--- config.mk ---
export PLATFORM = asap7
export DESIGN_NAME = xsim_msg_deframer
export DESIGN_NICKNAME = d
export VERILOG_FILES = /design/src/rtl/xsim_msg_pkg.sv /design/src/rtl/xsim_entry_fifo.sv /design/src/rtl/xsim_msg_deframer.sv
export SDC_FILE = /design/constraint.sdc
export NUM_CORES = 1
export LEC_CHECK = 0
export ABC_AREA = 1
export BUFFER_PORTS_ARGS = -buffer_cell BUFx2_ASAP7_75t_R
export CORE_UTILIZATION = 50
export CORNER = TC
export DETAILED_ROUTE_END_ITERATION = 16
export GPL_ROUTABILITY_DRIVEN = 0
export PLACE_DENSITY = 0.73
export SLEW_MARGIN = 20
export SYNTH_ARGS = -nofsm -noshare
export SYNTH_HDL_FRONTEND = slang
export SYNTH_SLANG_ARGS = --single-unit
--- constraint.sdc ---
# times in ps, capacitances in fF
create_clock -name CLK -period 360 [get_ports CLK]
set_input_delay 18 -clock CLK [delete_from_list [all_inputs] [get_ports CLK]]
set_output_delay 18 -clock CLK [all_outputs]
set_load 0.5 [all_outputs]
--- src/rtl/xsim_msg_pkg.sv ---
// Shared types and header field positions for the XSIM message deframer.
// The header-length legality check lives here so the rules stay in one place.
package xsim_msg_pkg;

  typedef struct packed {
    logic        empty;
    logic        first;
    logic        last;
    logic [15:0] method;
    logic [31:0] data;
  } msg_entry_t;

  typedef enum logic {HDR, PAYLOAD} deframe_state_t;

  localparam int HDR_METHOD_MSB = 31;
  localparam int HDR_METHOD_LSB = 16;
  localparam int HDR_LEN_MSB    = 15;

  // Length counts the header itself, so zero can never be a real message.
  function automatic logic len_legal(input logic [15:0] len, input int max_words);
    return (len != 16'd0) && ({16'd0, len} <= $unsigned(max_words));
  endfunction

endpackage

--- src/rtl/xsim_entry_fifo.sv ---
// First-word-fall-through FIFO of a generic entry type.
// Pointers carry an extra wrap bit so full and empty need no separate counter.
module xsim_entry_fifo #(
  parameter int  DEPTH = 16,
  parameter type T     = logic [7:0]
) (
  input  logic clk,
  input  logic rst_n,
  input  logic push,
  input  T     wdata,
  input  logic pop,
  output T     rdata,
  output logic full,
  output logic empty
);

  localparam int AW = $clog2(DEPTH);

  T             r_mem [DEPTH];
  logic [AW:0]  r_wptr;
  logic [AW:0]  r_rptr;
  logic         w_do_push;
  logic         w_do_pop;

  assign empty     = (r_wptr == r_rptr);
  assign full      = (r_wptr[AW] != r_rptr[AW]) && (r_wptr[AW-1:0] == r_rptr[AW-1:0]);
  assign w_do_push = push && !full;
  assign w_do_pop  = pop && !empty;
  assign rdata     = r_mem[r_rptr[AW-1:0]];

  always_ff @(posedge clk) begin
    if (w_do_push) r_mem[r_wptr[AW-1:0]] <= wdata;
  end

  always_ff @(posedge clk or negedge rst_n) begin
    if (!rst_n) begin
      r_wptr <= '0;
      r_rptr <= '0;
    end else begin
      if (w_do_push) r_wptr <= r_wptr + 1'b1;
      if (w_do_pop)  r_rptr <= r_rptr + 1'b1;
    end
  end

endmodule

--- src/rtl/xsim_msg_deframer.sv ---
// Splits a raw 32-bit beat stream into framed portal messages (header + payload)
// and presents payload entries through a FWFT FIFO with first/last/empty tags.
module xsim_msg_deframer
  import xsim_msg_pkg::*;
#(
  parameter int DEPTH     = 16,
  parameter int MAX_WORDS = 64
) (
  input  logic        CLK,
  input  logic        RST_N,
  input  logic        in_src_rdy,
  input  logic [31:0] in_beat,
  output logic        in_deq,
  output logic        out_valid,
  input  logic        out_ready,
  output logic [31:0] out_data,
  output logic [15:0] out_method,
  output logic        out_first,
  output logic        out_last,
  output logic        out_empty,
  output logic        err_len,
  output logic [31:0] msg_count
);

  deframe_state_t r_state, w_state_nxt;
  logic [15:0]    r_remaining, w_remaining_nxt;
  logic [15:0]    r_method, w_method_nxt;
  logic           r_first_pl, w_first_pl_nxt;
  logic           r_err_len;
  logic [31:0]    r_msg_count;

  logic           w_push, w_msg_inc, w_err_set;
  logic           w_ready, w_len_ok;
  logic           w_full, w_empty, w_pop;
  logic [15:0]    w_len;
  msg_entry_t     w_wr_entry, w_rd_entry;

  assign w_len    = in_beat[HDR_LEN_MSB:0];
  assign w_len_ok = len_legal(w_len, MAX_WORDS);

  always_comb begin
    w_state_nxt     = r_state;
    w_remaining_nxt = r_remaining;
    w_method_nxt    = r_method;
    w_first_pl_nxt  = r_first_pl;
    w_push          = 1'b0;
    w_msg_inc       = 1'b0;
    w_err_set       = 1'b0;
    w_wr_entry      = '0;
    // A malformed header is discarded without touching the FIFO, so it never waits on space.
    w_ready         = !w_full || ((r_state == HDR) && !w_len_ok);
    in_deq          = in_src_rdy && w_ready;

    case (r_state)
      HDR: begin
        if (in_deq) begin
          if (!w_len_ok) begin
            w_err_set = 1'b1;
          end else if (w_len == 16'd1) begin
            w_push            = 1'b1;
            w_msg_inc         = 1'b1;
            w_wr_entry.empty  = 1'b1;
            w_wr_entry.first  = 1'b1;
            w_wr_entry.last   = 1'b1;
            w_wr_entry.method = in_beat[HDR_METHOD_MSB:HDR_METHOD_LSB];
          end else begin
            w_method_nxt    = in_beat[HDR_METHOD_MSB:HDR_METHOD_LSB];
            w_remaining_nxt = w_len - 16'd1;
            w_first_pl_nxt  = 1'b1;
            w_state_nxt     = PAYLOAD;
          end
        end
      end
      PAYLOAD: begin
        if (in_deq) begin
          w_push            = 1'b1;
          w_wr_entry.first  = r_first_pl;
          w_wr_entry.last   = (r_remaining == 16'd1);
          w_wr_entry.method = r_method;
          w_wr_entry.data   = in_beat;
          w_remaining_nxt   = r_remaining - 16'd1;
          w_first_pl_nxt    = 1'b0;
          if (r_remaining == 16'd1) begin
            w_msg_inc   = 1'b1;
            w_state_nxt = HDR;
          end
        end
      end
      default: w_state_nxt = HDR;
    endcase
  end

  always_ff @(posedge CLK or negedge RST_N) begin
    if (!RST_N) begin
      r_state     <= HDR;
      r_remaining <= '0;
      r_method    <= '0;
      r_first_pl  <= 1'b0;
      r_err_len   <= 1'b0;
      r_msg_count <= '0;
    end else begin
      r_state     <= w_state_nxt;
      r_remaining <= w_remaining_nxt;
      r_method    <= w_method_nxt;
      r_first_pl  <= w_first_pl_nxt;
      if (w_err_set) r_err_len <= 1'b1;
      if (w_msg_inc) r_msg_count <= r_msg_count + 32'd1;
    end
  end

  xsim_entry_fifo #(
    .DEPTH (DEPTH),
    .T     (msg_entry_t)
  ) u_fifo (
    .clk   (CLK),
    .rst_n (RST_N),
    .push  (w_push),
    .wdata (w_wr_entry),
    .pop   (w_pop),
    .rdata (w_rd_entry),
    .full  (w_full),
    .empty (w_empty)
  );

  // Outputs are forced to zero when nothing is queued so stale RAM never leaks out.
  assign w_pop      = !w_empty && out_ready;
  assign out_valid  = !w_empty;
  assign out_data   = w_empty ? 32'd0 : w_rd_entry.data;
  assign out_method = w_empty ? 16'd0 : w_rd_entry.method;
  assign out_first  = !w_empty && w_rd_entry.first;
  assign out_last   = !w_empty && w_rd_entry.last;
  assign out_empty  = !w_empty && w_rd_entry.empty;
  assign err_len    = r_err_len;
  assign msg_count  = r_msg_count;

endmodule

==> results of run 1 <==
metrics by stage:
stage / utilization / instance area, sq um / total power, mW / instances
after global routing: 0.580 / 799 / 9.74 / 6625
final: 0.580 / 799 / 9.56 / 6625
after global placement: 0.531 / 731 / 6.68 / 6251
after detailed placement: 0.531 / 731 / 6.69 / 6251
after floorplan: - / 703 / 5.82 / 5844
after CTS: 0.568 / 783 / 9.41 / 6548
sequential cells by signal, summed over array words and instances, names as in the netlist:
name / flops
u_fifo.r_mem: 816
r_remaining: 16
r_state: 1
msg_count: 32
u_fifo.r_rptr: 5
u_fifo.r_wptr: 5
r_method: 16
err_len: 1
r_first_pl: 1
cells in the final DEF (no fill, tap or decap), types with 5 or more instances in the layout:
| master | n |
|---|---|
| BUFx4 | 19 |
| OR3x1 | 262 |
| AND2x2 | 63 |
| TIEHIx1 | 77 |
| INVx1 | 685 |
| NOR3x1 | 22 |
| BUFx10 | 39 |
| AND4x1 | 5 |
| BUFx6f | 175 |
| XOR2x2 | 37 |
| NOR2x1 | 145 |
| BUFx2 | 223 |
| BUFx3 | 217 |
| NAND3x1 | 38 |
| DFFASRHQNx1 | 77 |
| DFFHQNx1 | 816 |
| BUFx8 | 10 |
| AND3x1 | 64 |
| XNOR2x2 | 8 |
| AOI221x1 | 15 |
| AO21x1 | 364 |
| OAI22x1 | 15 |
| NAND2x1 | 1687 |
| OR4x1 | 5 |
| BUFx4f | 27 |
| AOI21x1 | 198 |
| BUFx16f | 50 |
| AO221x1 | 85 |
| BUFx12f | 72 |
| NOR2x2 | 9 |
| OAI21x1 | 430 |
| OA21x2 | 216 |
| INVx3 | 9 |
| NAND2x2 | 91 |
worst reg2reg max path, delay by kind of cell (launching register included):
kind	cells	stage delay, ps
buffers and inverters	8	181
and+or+nand+nor	6	133
DFF	1	64
AOI/OAI and AO/OA	2	35
xor gates and xnor gates	1	29
cell families after synthesis:
| group | count (synthesis) | share of synthesized area |
|---|---|---|
| simple gates | 2396 | 0.308 |
| buf+inv | 1108 | 0.0902 |
| other cells | 1 | 0.0000628 |
| flops | 893 | 0.383 |
| xor+xnor | 45 | 0.0104 |
| compound gates | 1325 | 0.208 |
per-layer routing:
layer,share of wire,GRT usage,up-vias
M1,-,-,19056
M2,0.34,0.334,28794
M3,0.49,0.287,4012
M4,0.15,0.0310,362
M5,0.021,0.0205,16
M6,0.0011,0,2
M7,0,0,-
worst max path at each step:
stage | from | end | slack [ps] | depth (start not counted)
2_1_floorplan | u_fifo.r_wptr[2] | u_fifo.r_mem[11][36] | -30 | 12
3_3_place_gp | u_fifo.r_rptr[1] | u_fifo.r_mem[14][32] | -19 | 10
3_5_place_dp | u_fifo.r_rptr[1] | u_fifo.r_mem[14][44] | -24 | 10
4_1_cts | u_fifo.r_rptr[0] | out_data[2] | -91 | 11
5_1_grt | u_fifo.r_rptr[2] | out_method[8] | -110 | 7
6_report | u_fifo.r_rptr[2] | out_method[8] | -100 | 7
power by group through the flow:
stage	clock network [mW]	logic (mW)	registers, mW
2_1_floorplan	0	2.67	3.15
3_3_place_gp	0	3.52	3.16
3_5_place_dp	0	3.53	3.16
4_1_cts	2.27	4.08	3.06
5_1_grt	2.35	4.34	3.05
6_report	2.28	4.23	3.05
timing repair:
action,CTS,global route
cloned,32,38
hold buffers,139,0
endpoints found under the setup margin,717,937
gates resized for setup,261,178
setup buffers,38,43
pin swaps,92,82
hold endpoints to repair,800,0
area by class of cell:
class | count | area [sq um] | share of cell area
clock buffers | 73 | 19.4 | 0.0243
clock inverters | 17 | 2.61 | 0.00327
inverters | 692 | 30.7 | 0.0384
multi-input cells | 3766 | 373 | 0.467
flip-flops and latches | 893 | 267 | 0.334
well taps | 343 | 10.0 | 0.0125
tie cells | 77 | 3.37 | 0.00422
repair buffers | 764 | 92.9 | 0.116
==> impl_metrics.csv, run 1 <==
group,metric,value,unit
pwr,ir_drop,7.04,mV
setup_path,crit_path_frequent_cell,"BUFx3",
pwr,p_switching,3.47,mW
setup_path,end_kind,"output port",
pwr,p_comb_frac,0.442,
synthesis,ys.flop_type,"DFFHQNx1",
pwr,clkPwrFrac,0.238,
setup_path,path_cells,"BUFx3 -> BUFx10 -> AO221x1 -> OA21x2 -> OAI21x1 -> AOI21x1 -> BUFx3",
setup_path,path_max_fanout,56,
floorplanning,fp.coreArea,1380,sq um
clock_tree,cts_buffers,49,
detailed_routing,drt-m2-wl,6480,microns
floorplanning,die_w,39.3,microns
pwr,p_leak,818,nW
pwr,p_per_area,12000,nW/um^2
status,failed_checks,"negative setup slack",
layout,fin_nets,6279,
timing,finalSetupTns,-62075,ps
setup_path,max_stage_delay,64,ps
pwr,p_int,6.09,mW
synthesis,yosys-top-cells-count,"NAND2x1 (1,777), DFFHQNx1 (816), INVx1 (690), OAI21x1 (430), AO21x1 (364)",
floorplanning,fp.dieH,39.3,microns
synthesis,yosysSeqAreaShare,0.383,
clock_tree,tritoncts,"built",
setup_path,rrSetupSlack,-94,ps
layout,layout-drive-gt1-share,0.205,
synthesis,async_flop_share,0.0862,
floorplanning,start_util,0.506,
timing,timing.hold.ws,11.3,ps
pwr,switching_share,0.363,
setup_path,crit_buf_inv,3,
floorplanning,io_pins,122,
synthesis,yosysMostFrequentCell,"NAND2x1",
layout,diodes,0,
synthesis,yosys.cell_types.count,35,
timing,worstMarginPinSlew,229,ps
floorplanning,dieArea,1550,sq um
floorplanning,rows,137,
setup_path,worst_r2r_endpoint,"u_fifo.r_mem[12][47]",
setup_path,r2r_start,"u_fifo.r_rptr[0]",
layout,area_growth,14.6,%
grt,grt_pass1_vias,44767,
synthesis,yosys.area.top_type,"DFFHQNx1",
clock_tree,clock_latency,113,ps
flow_run,maxCapViolCount,0,
synthesis,synth.avg_cell_area,0.121,sq um
detailed_routing,drt_iter0_drc,930,
detailed_routing,dr_wl_m4,2860,microns
detailed_routing,ant_nets,0,
synthesis,yosys_warnings,1,
synthesis,synth_area_leaders,"DFFHQNx1 (34%), NAND2x1 (22%), OAI21x1 (7.2%)",
setup_path,crit_path_start_kind,"register",
detailed_routing,drt_first_pass_iters,4,
timing,fmaxAchievable,2.17,GHz
clock_tree,ctsLongestPathBuffers,3,
setup_path,required,342,ps
detailed_routing,drc,0,
status,status,"finished, violations left",
setup_path,r2r_cells,17,
grt,overflow,0,
grt,track_usage,0.139,
grt,grt_pass1_wl,26900,microns
timing,drv_slew,0,
clock_tree,htree_levels,2,
setup_path,cp_top_family,"compound AO/OA/AOI/OAI gates",
timing,rsz0062_at_grt,"true",
timing,finalCritPeriodShare,1.28,
timing,setup_violations,940,
clock_tree,cts_root_buf,"BUFx8",
synthesis,synth_top_area_frac,0.341,
grt,grt_max_degree,57,
clock_tree,cts.sinks,893,
placed_design,dp_hpwl,11900,microns
clock_tree,clk_pin_slew,18,ps
worst_hold_path,hp-class,"in -> async",
synthesis,ys_ff_latch,893,
detailed_routing,viasPerCell,7.89,
timing,period_minus_slack,460,ps
setup_path,worstSetupPathType,"reg -> out",
setup_path,arrival,442,ps
placed_design,io_buffer_count,121,
pwr,pwr-share-seq,0.319,
setup_path,cpMaxStageDelayCell,"DFFASRHQNx1",
synthesis,syn_area,697,sq um
timing,relSlewSlack,0.286,
detailed_routing,routed_wl,19200,microns
detailed_routing,wl_m3,9420,microns
timing,layout_setup_ws,-99.8,ps
timing,clock-skew-final,13.7,ps
detailed_routing,num_vias,52242,
timing,finalHoldViolCount,0,
synthesis,synthCells,5768,
layout,fillers,6746,
placed_design,pre_cts_ws,-24.4,ps
detailed_routing,wl_per_cell,2.90,microns
Note: power is estimated with default switching activity, not from simulation.
==> inputs of run 2 (changes only) <==
- ABC_AREA: 1 -> not set
==> impl_metrics.csv, run 2 <==
group,metric,value,unit
synthesis,yosys_warnings,1,
synthesis,synth.avg_cell_area,0.140,sq um
setup_path,required,342,ps
clock_tree,clk_pin_slew,18,ps
setup_path,path_cells,"BUFx12 -> CKINVDCx10 -> BUFx12f -> OA211x2 -> OR3x1 -> AND3x1 -> OA21x2 -> BUFx2",
layout,layout-drive-gt1-share,0.317,
floorplanning,fp.dieH,39.0,microns
layout,fin_util,0.560,
clock_tree,tritoncts,"built",
timing,relSlewSlack,0.229,
timing,finalHoldViolCount,0,
grt,grt_pass1_wl,26600,microns
timing,layout_setup_ws,-100,ps
floorplanning,start_util,0.504,
pwr,ir_drop,11.5,mV
timing,clock-skew-final,14.0,ps
status,failed_checks,"negative setup slack",
worst_hold_path,hp-class,"in -> reg",
status,status,"finished, violations left",
clock_tree,htree_levels,2,
clock_tree,ctsLongestPathBuffers,3,
placed_design,io_buffer_count,121,
detailed_routing,num_vias,51605,
layout,fin_area,760,sq um
setup_path,crit_path_start_kind,"register",
timing,fmaxAchievable,2.17,GHz
floorplanning,dieArea,1520,sq um
detailed_routing,ant_nets,0,
layout,seqCellArea,267,sq um
synthesis,yosys.cell_types.count,42,
grt,grt_pass1_vias,43130,
detailed_routing,drt_iter0_drc,1246,
synthesis,yosys.area.top_type,"DFFHQNx1",
setup_path,path_max_fanout,26,
synthesis,synth_area_leaders,"DFFHQNx1 (35%), OA31x2 (8.2%), OA211x2 (7.1%)",
pwr,p_leak,657,nW
layout,final_cell_mix,"DFFHQNx1 (816), INVx1 (490), NAND2x1 (440), OA211x2 (414), OR4x1 (294)",
synthesis,synth_top_area_frac,0.348,
flow_run,maxCapViolCount,0,
detailed_routing,viasPerCell,9.43,
layout,multi_input_area,347,sq um
timing,setup_violations,921,
timing,worstMarginPinSlew,247,ps
synthesis,ys.flop_type,"DFFHQNx1",
timing,period_minus_slack,460,ps
synthesis,synthCells,4892,
placed_design,placedCellCount,5154,
layout,fin_nets,5133,
layout,fillers,6194,
setup_path,max_stage_delay,65,ps
floorplanning,fp.coreArea,1360,sq um
detailed_routing,drt_first_pass_iters,4,
synthesis,yosys-top-cells-count,"DFFHQNx1 (816), INVx1 (494), BUFx2 (445), NAND2x1 (445), OA211x2 (414)",
timing,finalSetupTns,-39257,ps
setup_path,cpMaxStageDelayCell,"DFFASRHQNx1",
synthesis,ys_ff_latch,893,
grt,grt_max_degree,153,
setup_path,end_kind,"output port",
timing,drv_slew,0,
timing,finalCritPeriodShare,1.28,
placed_design,dp_hpwl,10600,microns
grt,overflow,0,
synthesis,yosysMostFrequentCell,"DFFHQNx1",
layout,instances_no_fill,5474,
synthesis,async_flop_share,0.0862,
floorplanning,die_w,39.0,microns
pwr,p_per_area,22900,nW/um^2
detailed_routing,drc,0,
layout,largest_register_ffs,816,
placed_design,dpl_cell_area,695,sq um
clock_tree,cts.sinks,893,
clock_tree,cts_buffers,48,
layout,final_common_cell,"DFFHQNx1",
clock_tree,clock_latency,110,ps
setup_path,worstSetupPathType,"reg -> out",
layout,area_growth,11.2,%
floorplanning,io_pins,122,
layout,diodes,0,
detailed_routing,routed_wl,19100,microns
clock_tree,cts_root_buf,"BUFx8",
detailed_routing,wl_per_cell,3.49,microns
timing,rsz0062_at_grt,"true",
floorplanning,rows,136,
synthesis,yosysSeqAreaShare,0.391,
grt,track_usage,0.140,
setup_path,arrival,442,ps
synthesis,syn_area,683,sq um
## run 2: cell types whose count changed in the layout (fill, tap and decap cells not counted), sizes merged, moves of 100 or more
| cell | previous run | this run |
|---|---|---|
| OAI21 | 430 | 269 |
| BUF | 837 | 737 |
| OAI22 | 15 | 275 |
| OR4 | 5 | 295 |
| INV | 705 | 504 |
| NAND2 | 1778 | 454 |
| OA31 | 0 | 256 |
| NOR2 | 154 | 15 |
| AO21 | 364 | 32 |
| OA211 | 0 | 414 |
| OA21 | 216 | 81 |
## run 2: layout make-up
| class | instances | share of cell area |
|---|---|---|
| Multi-Input combinational cell | 2921 | 0.456 |
| Sequential cell | 893 | 0.351 |
| Timing Repair Buffer | 662 | 0.119 |
| Inverter | 494 | 0.0290 |
| Clock buffer | 75 | 0.0261 |
| Tap cell | 341 | 0.0131 |
| Tie cell | 77 | 0.00443 |
| Clock inverter | 11 | 0.00109 |
## run 2: layer usage
metal	global-route usage	vias up	wire, microns
M6	0.000161	6	21
M4	0.0339	430	2880
M7	0.000508	-	7
M1	-	17712	-
M2	0.331	28878	6220
M3	0.291	4563	9460
M5	0.0218	16	514
## run 2: worst paths after layout
kind | startpoint | end | slack [ps] | cells past startpoint
worst min register to register | u_fifo.r_mem[13][29] | u_fifo.r_mem[13][29] | 51 | 1
min in group asynchronous | RST_N | msg_count[10] | 7 | 7
worst max-delay path | u_fifo.r_rptr[1] | out_method[6] | -100 | 8
worst min-delay path | out_ready | u_fifo.r_rptr[1] | 5 | 5
worst max register to register | u_fifo.r_rptr[2] | u_fifo.r_mem[9][21] | -61 | 12
max in group asynchronous | RST_N | r_method[6] | 270 | 7
## run 2: kinds of logic (layout without fill, tap and decap cells)
kind of cell	after synthesis	in the layout	synth area share
AOI/OAI and AO/OA	1622	1622	0.324
xor gates and xnor gates	50	50	0.0118
buffers and inverters	1077	1242	0.103
DFF	893	893	0.391
other	1	77	0.0000640
and+or+nand+nor	1249	1249	0.170
## run 2: timing repair
item | 4_1_cts | 5_1_grt
hold endpoints to repair | 600 | 16
setup buffers | 24 | 39
setup endpoints to repair | 53 | 921
cloned | 28 | 68
pin swaps | 14 | 105
hold buffers | 75 | 1
## run 2: critical path: cells and delay by family (launching register included)
kind	cells	cell delay [ps]
and+or+nand+nor	2	48
DFF	1	65
AOI/OAI and AO/OA	2	72
buffers and inverters	4	111
## run 2: stage by stage
step	setup WS, ps	total power [mW]	hold WS [ps]
after CTS	-77.2	16.7	0.334
after global routing	-111	17.8	0.253
final	-100	17.4	4.67
after detailed placement	-1.16	14.1	51.5
after floorplan	9.45	12.8	-3.16
after global placement	1.06	14.0	51.1
## run 2: power breakdown
group	total (mW)	internal [mW]	switching, mW
clock network	2.23	1.17	1.06
logic	8.65	4.54	4.11
registers	6.50	5.45	1.05
total	17.4	11.2	6.22
==> inputs of run 3 (changes only) <==
- PLACE_DENSITY: 0.73 -> 0.7
- REMOVE_ABC_BUFFERS: not set -> 1
- clock period: 360 -> 470 ps (I/O delays scaled with it)
==> impl_metrics.csv, run 3 (synthesis gave the netlist of run 2 again) <==
group,metric,value,unit
status,status,"finished, violations left",
status,failed_checks,"negative setup slack",
setup_path,rrSetupSlack,40,ps
setup_path,max_stage_delay,66,ps
layout,seqCellArea,267,sq um
timing,period_minus_slack,536,ps
setup_path,end_kind,"output port",
layout,fillers,6525,
layout,instances_no_fill,5211,
setup_path,crit_path_start_kind,"register",
clock_tree,clock_latency,108,ps
placed_design,io_buffer_count,121,
grt,overflow,0,
timing,layout_setup_ws,-65.7,ps
floorplanning,rows,136,
placed_design,pre_cts_ws,45.3,ps
layout,fin_nets,4871,
clock_tree,cts_root_buf,"BUFx8",
pwr,clkPwrFrac,0.134,
floorplanning,dieArea,1520,sq um
grt,grt_pass1_wl,25600,microns
clock_tree,cts.sinks,893,
setup_path,worstSetupPathType,"reg -> out",
floorplanning,fp.coreArea,1360,sq um
floorplanning,start_util,0.504,
pwr,p_comb_frac,0.469,
flow_run,maxCapViolCount,0,
pwr,pwr-share-seq,0.396,
setup_path,r2r_cells,11,
setup_path,path_max_fanout,95,
worst_hold_path,hold_end,"u_fifo.r_mem[6][6]",
pwr,p_int,8.05,mW
setup_path,cpMaxStageDelayCell,"DFFASRHQNx1",
worst_hold_path,min_path_cells,5,
setup_path,worstSetupStartpoint,"u_fifo.r_rptr[0]",
clock_tree,htree_levels,2,
pwr,p_per_area,17700,nW/um^2
pwr,p_leak,575,nW
detailed_routing,routed_wl,17900,microns
pwr,ir_drop,7.63,mV
detailed_routing,num_vias,49406,
floorplanning,die_w,39.0,microns
placed_design,placedCellCount,5028,
clock_tree,clk_pin_slew,22,ps
timing,finalHoldViolCount,0,
grt,grt_pass1_vias,41268,
setup_path,worst_r2r_endpoint,"u_fifo.r_mem[15][45]",
timing,timing.hold.ws,7.86,ps
setup_path,r2r_start,"u_fifo.r_rptr[1]",
pwr,finalPower,12.6,mW
layout,final_common_cell,"DFFHQNx1",
layout,largest_register_ffs,816,
setup_path,arrival,512,ps
timing,fmaxAchievable,1.87,GHz
pwr,switching_share,0.361,
pwr,p_switching,4.56,mW
detailed_routing,viasPerCell,9.48,
detailed_routing,drt_first_pass_iters,7,
timing,rsz0062_at_grt,"true",
floorplanning,io_pins,122,
setup_path,required,447,ps
detailed_routing,wl_per_cell,3.44,microns
timing,setup_violations,31,
layout,layout-drive-gt1-share,0.286,
layout,final_cell_mix,"DFFHQNx1 (816), INVx1 (490), OA211x2 (414), NAND2x1 (395), OR4x1 (294)",
detailed_routing,ant_nets,0,
layout,diodes,0,
detailed_routing,drt_iter0_drc,1244,
layout,area_growth,4.54,%
timing,clock-skew-final,14.1,ps
layout,multi_input_area,349,sq um
clock_tree,cts_buffers,49,
timing,relSlewSlack,0.0919,
floorplanning,fp.dieH,39.0,microns
clock_tree,tritoncts,"built",
worst_hold_path,hp-class,"in -> reg",
clock_tree,ctsLongestPathBuffers,3,
timing,worstMarginPinSlew,291,ps
worst_hold_path,hold_start,"in_beat[6]",
placed_design,dp_hpwl,9530,microns
detailed_routing,drc,0,
timing,finalCritPeriodShare,1.14,
grt,grt_max_degree,131,
timing,drv_slew,0,
setup_path,path_cells,"BUFx10 -> BUFx6f -> BUFx3 -> BUFx24 -> NAND2x1 -> OA211x2 -> OR3x1 -> AND3x1 -> OA21x2 -> BUFx2",
grt,track_usage,0.135,
run 3: worst max-delay path: cells and delay by family, from the launching register on:
| family | cells | cell delay [ps] |
|---|---|---|
| and+or+nand+nor | 3 | 87 |
| AOI/OAI and AO/OA | 2 | 55 |
| DFF | 1 | 66 |
| buffers and inverters | 5 | 129 |
run 3: area by class of cell:
class	count	share of cell area
Clock buffer	82	0.0283
Inverter	494	0.0305
Timing Repair Buffer	399	0.0599
Tie cell	77	0.00471
Multi-Input combinational cell	2921	0.488
Sequential cell	893	0.374
Clock inverter	4	0.000469
Tap cell	341	0.0139
run 3: routing by layer:
layer / routed length (microns) / track usage / up-vias
M7: 2 / 0 / -
M6: 2 / 0 / 2
M5: 267 / 0.0146 / 4
M4: 2420 / 0.0268 / 263
M3: 8830 / 0.277 / 3993
M2: 6380 / 0.335 / 27956
M1: - / - / 17188
run 3: how the worst max path moves through the flow:
stage | endpoint | slack [ps]
2_1_floorplan | u_fifo.r_mem[1][32] | -3432
3_3_place_gp | out_first | 47
3_5_place_dp | out_empty | 45
4_1_cts | out_data[24] | -4
5_1_grt | out_data[0] | -72
6_report | out_data[10] | -66
run 3: timing repair:
item / CTS / global route
endpoints found under the hold margin: 349 / 0
hold buffers: 58 / 0
pin swaps: 2 / 33
cloned: 6 / 8
gates resized for setup: 52 / 76
setup buffers: 5 / 19
setup endpoints to repair: 53 / 52
run 3: per-stage QoR:
step | utilization | cell area (sq um) | TNS (ps)
after CTS | 0.521 | 706 | -6.93
after global placement | 0.500 | 678 | 0
final | 0.527 | 714 | -981
after detailed placement | 0.500 | 678 | 0
after global routing | 0.527 | 714 | -1234
after floorplan | - | 638 | -2976540
run 3: power by group through the flow:
stage               logic (mW)  clock network (mW)  registers [mW]
detailed placement        5.59                   0            5.06
global placement          5.55                   0            5.04
floorplan                 4.05                   0            5.11
CTS                       5.69                1.69            4.98
global route              6.15                1.75            5.06
finish                    5.92                1.69            5.00
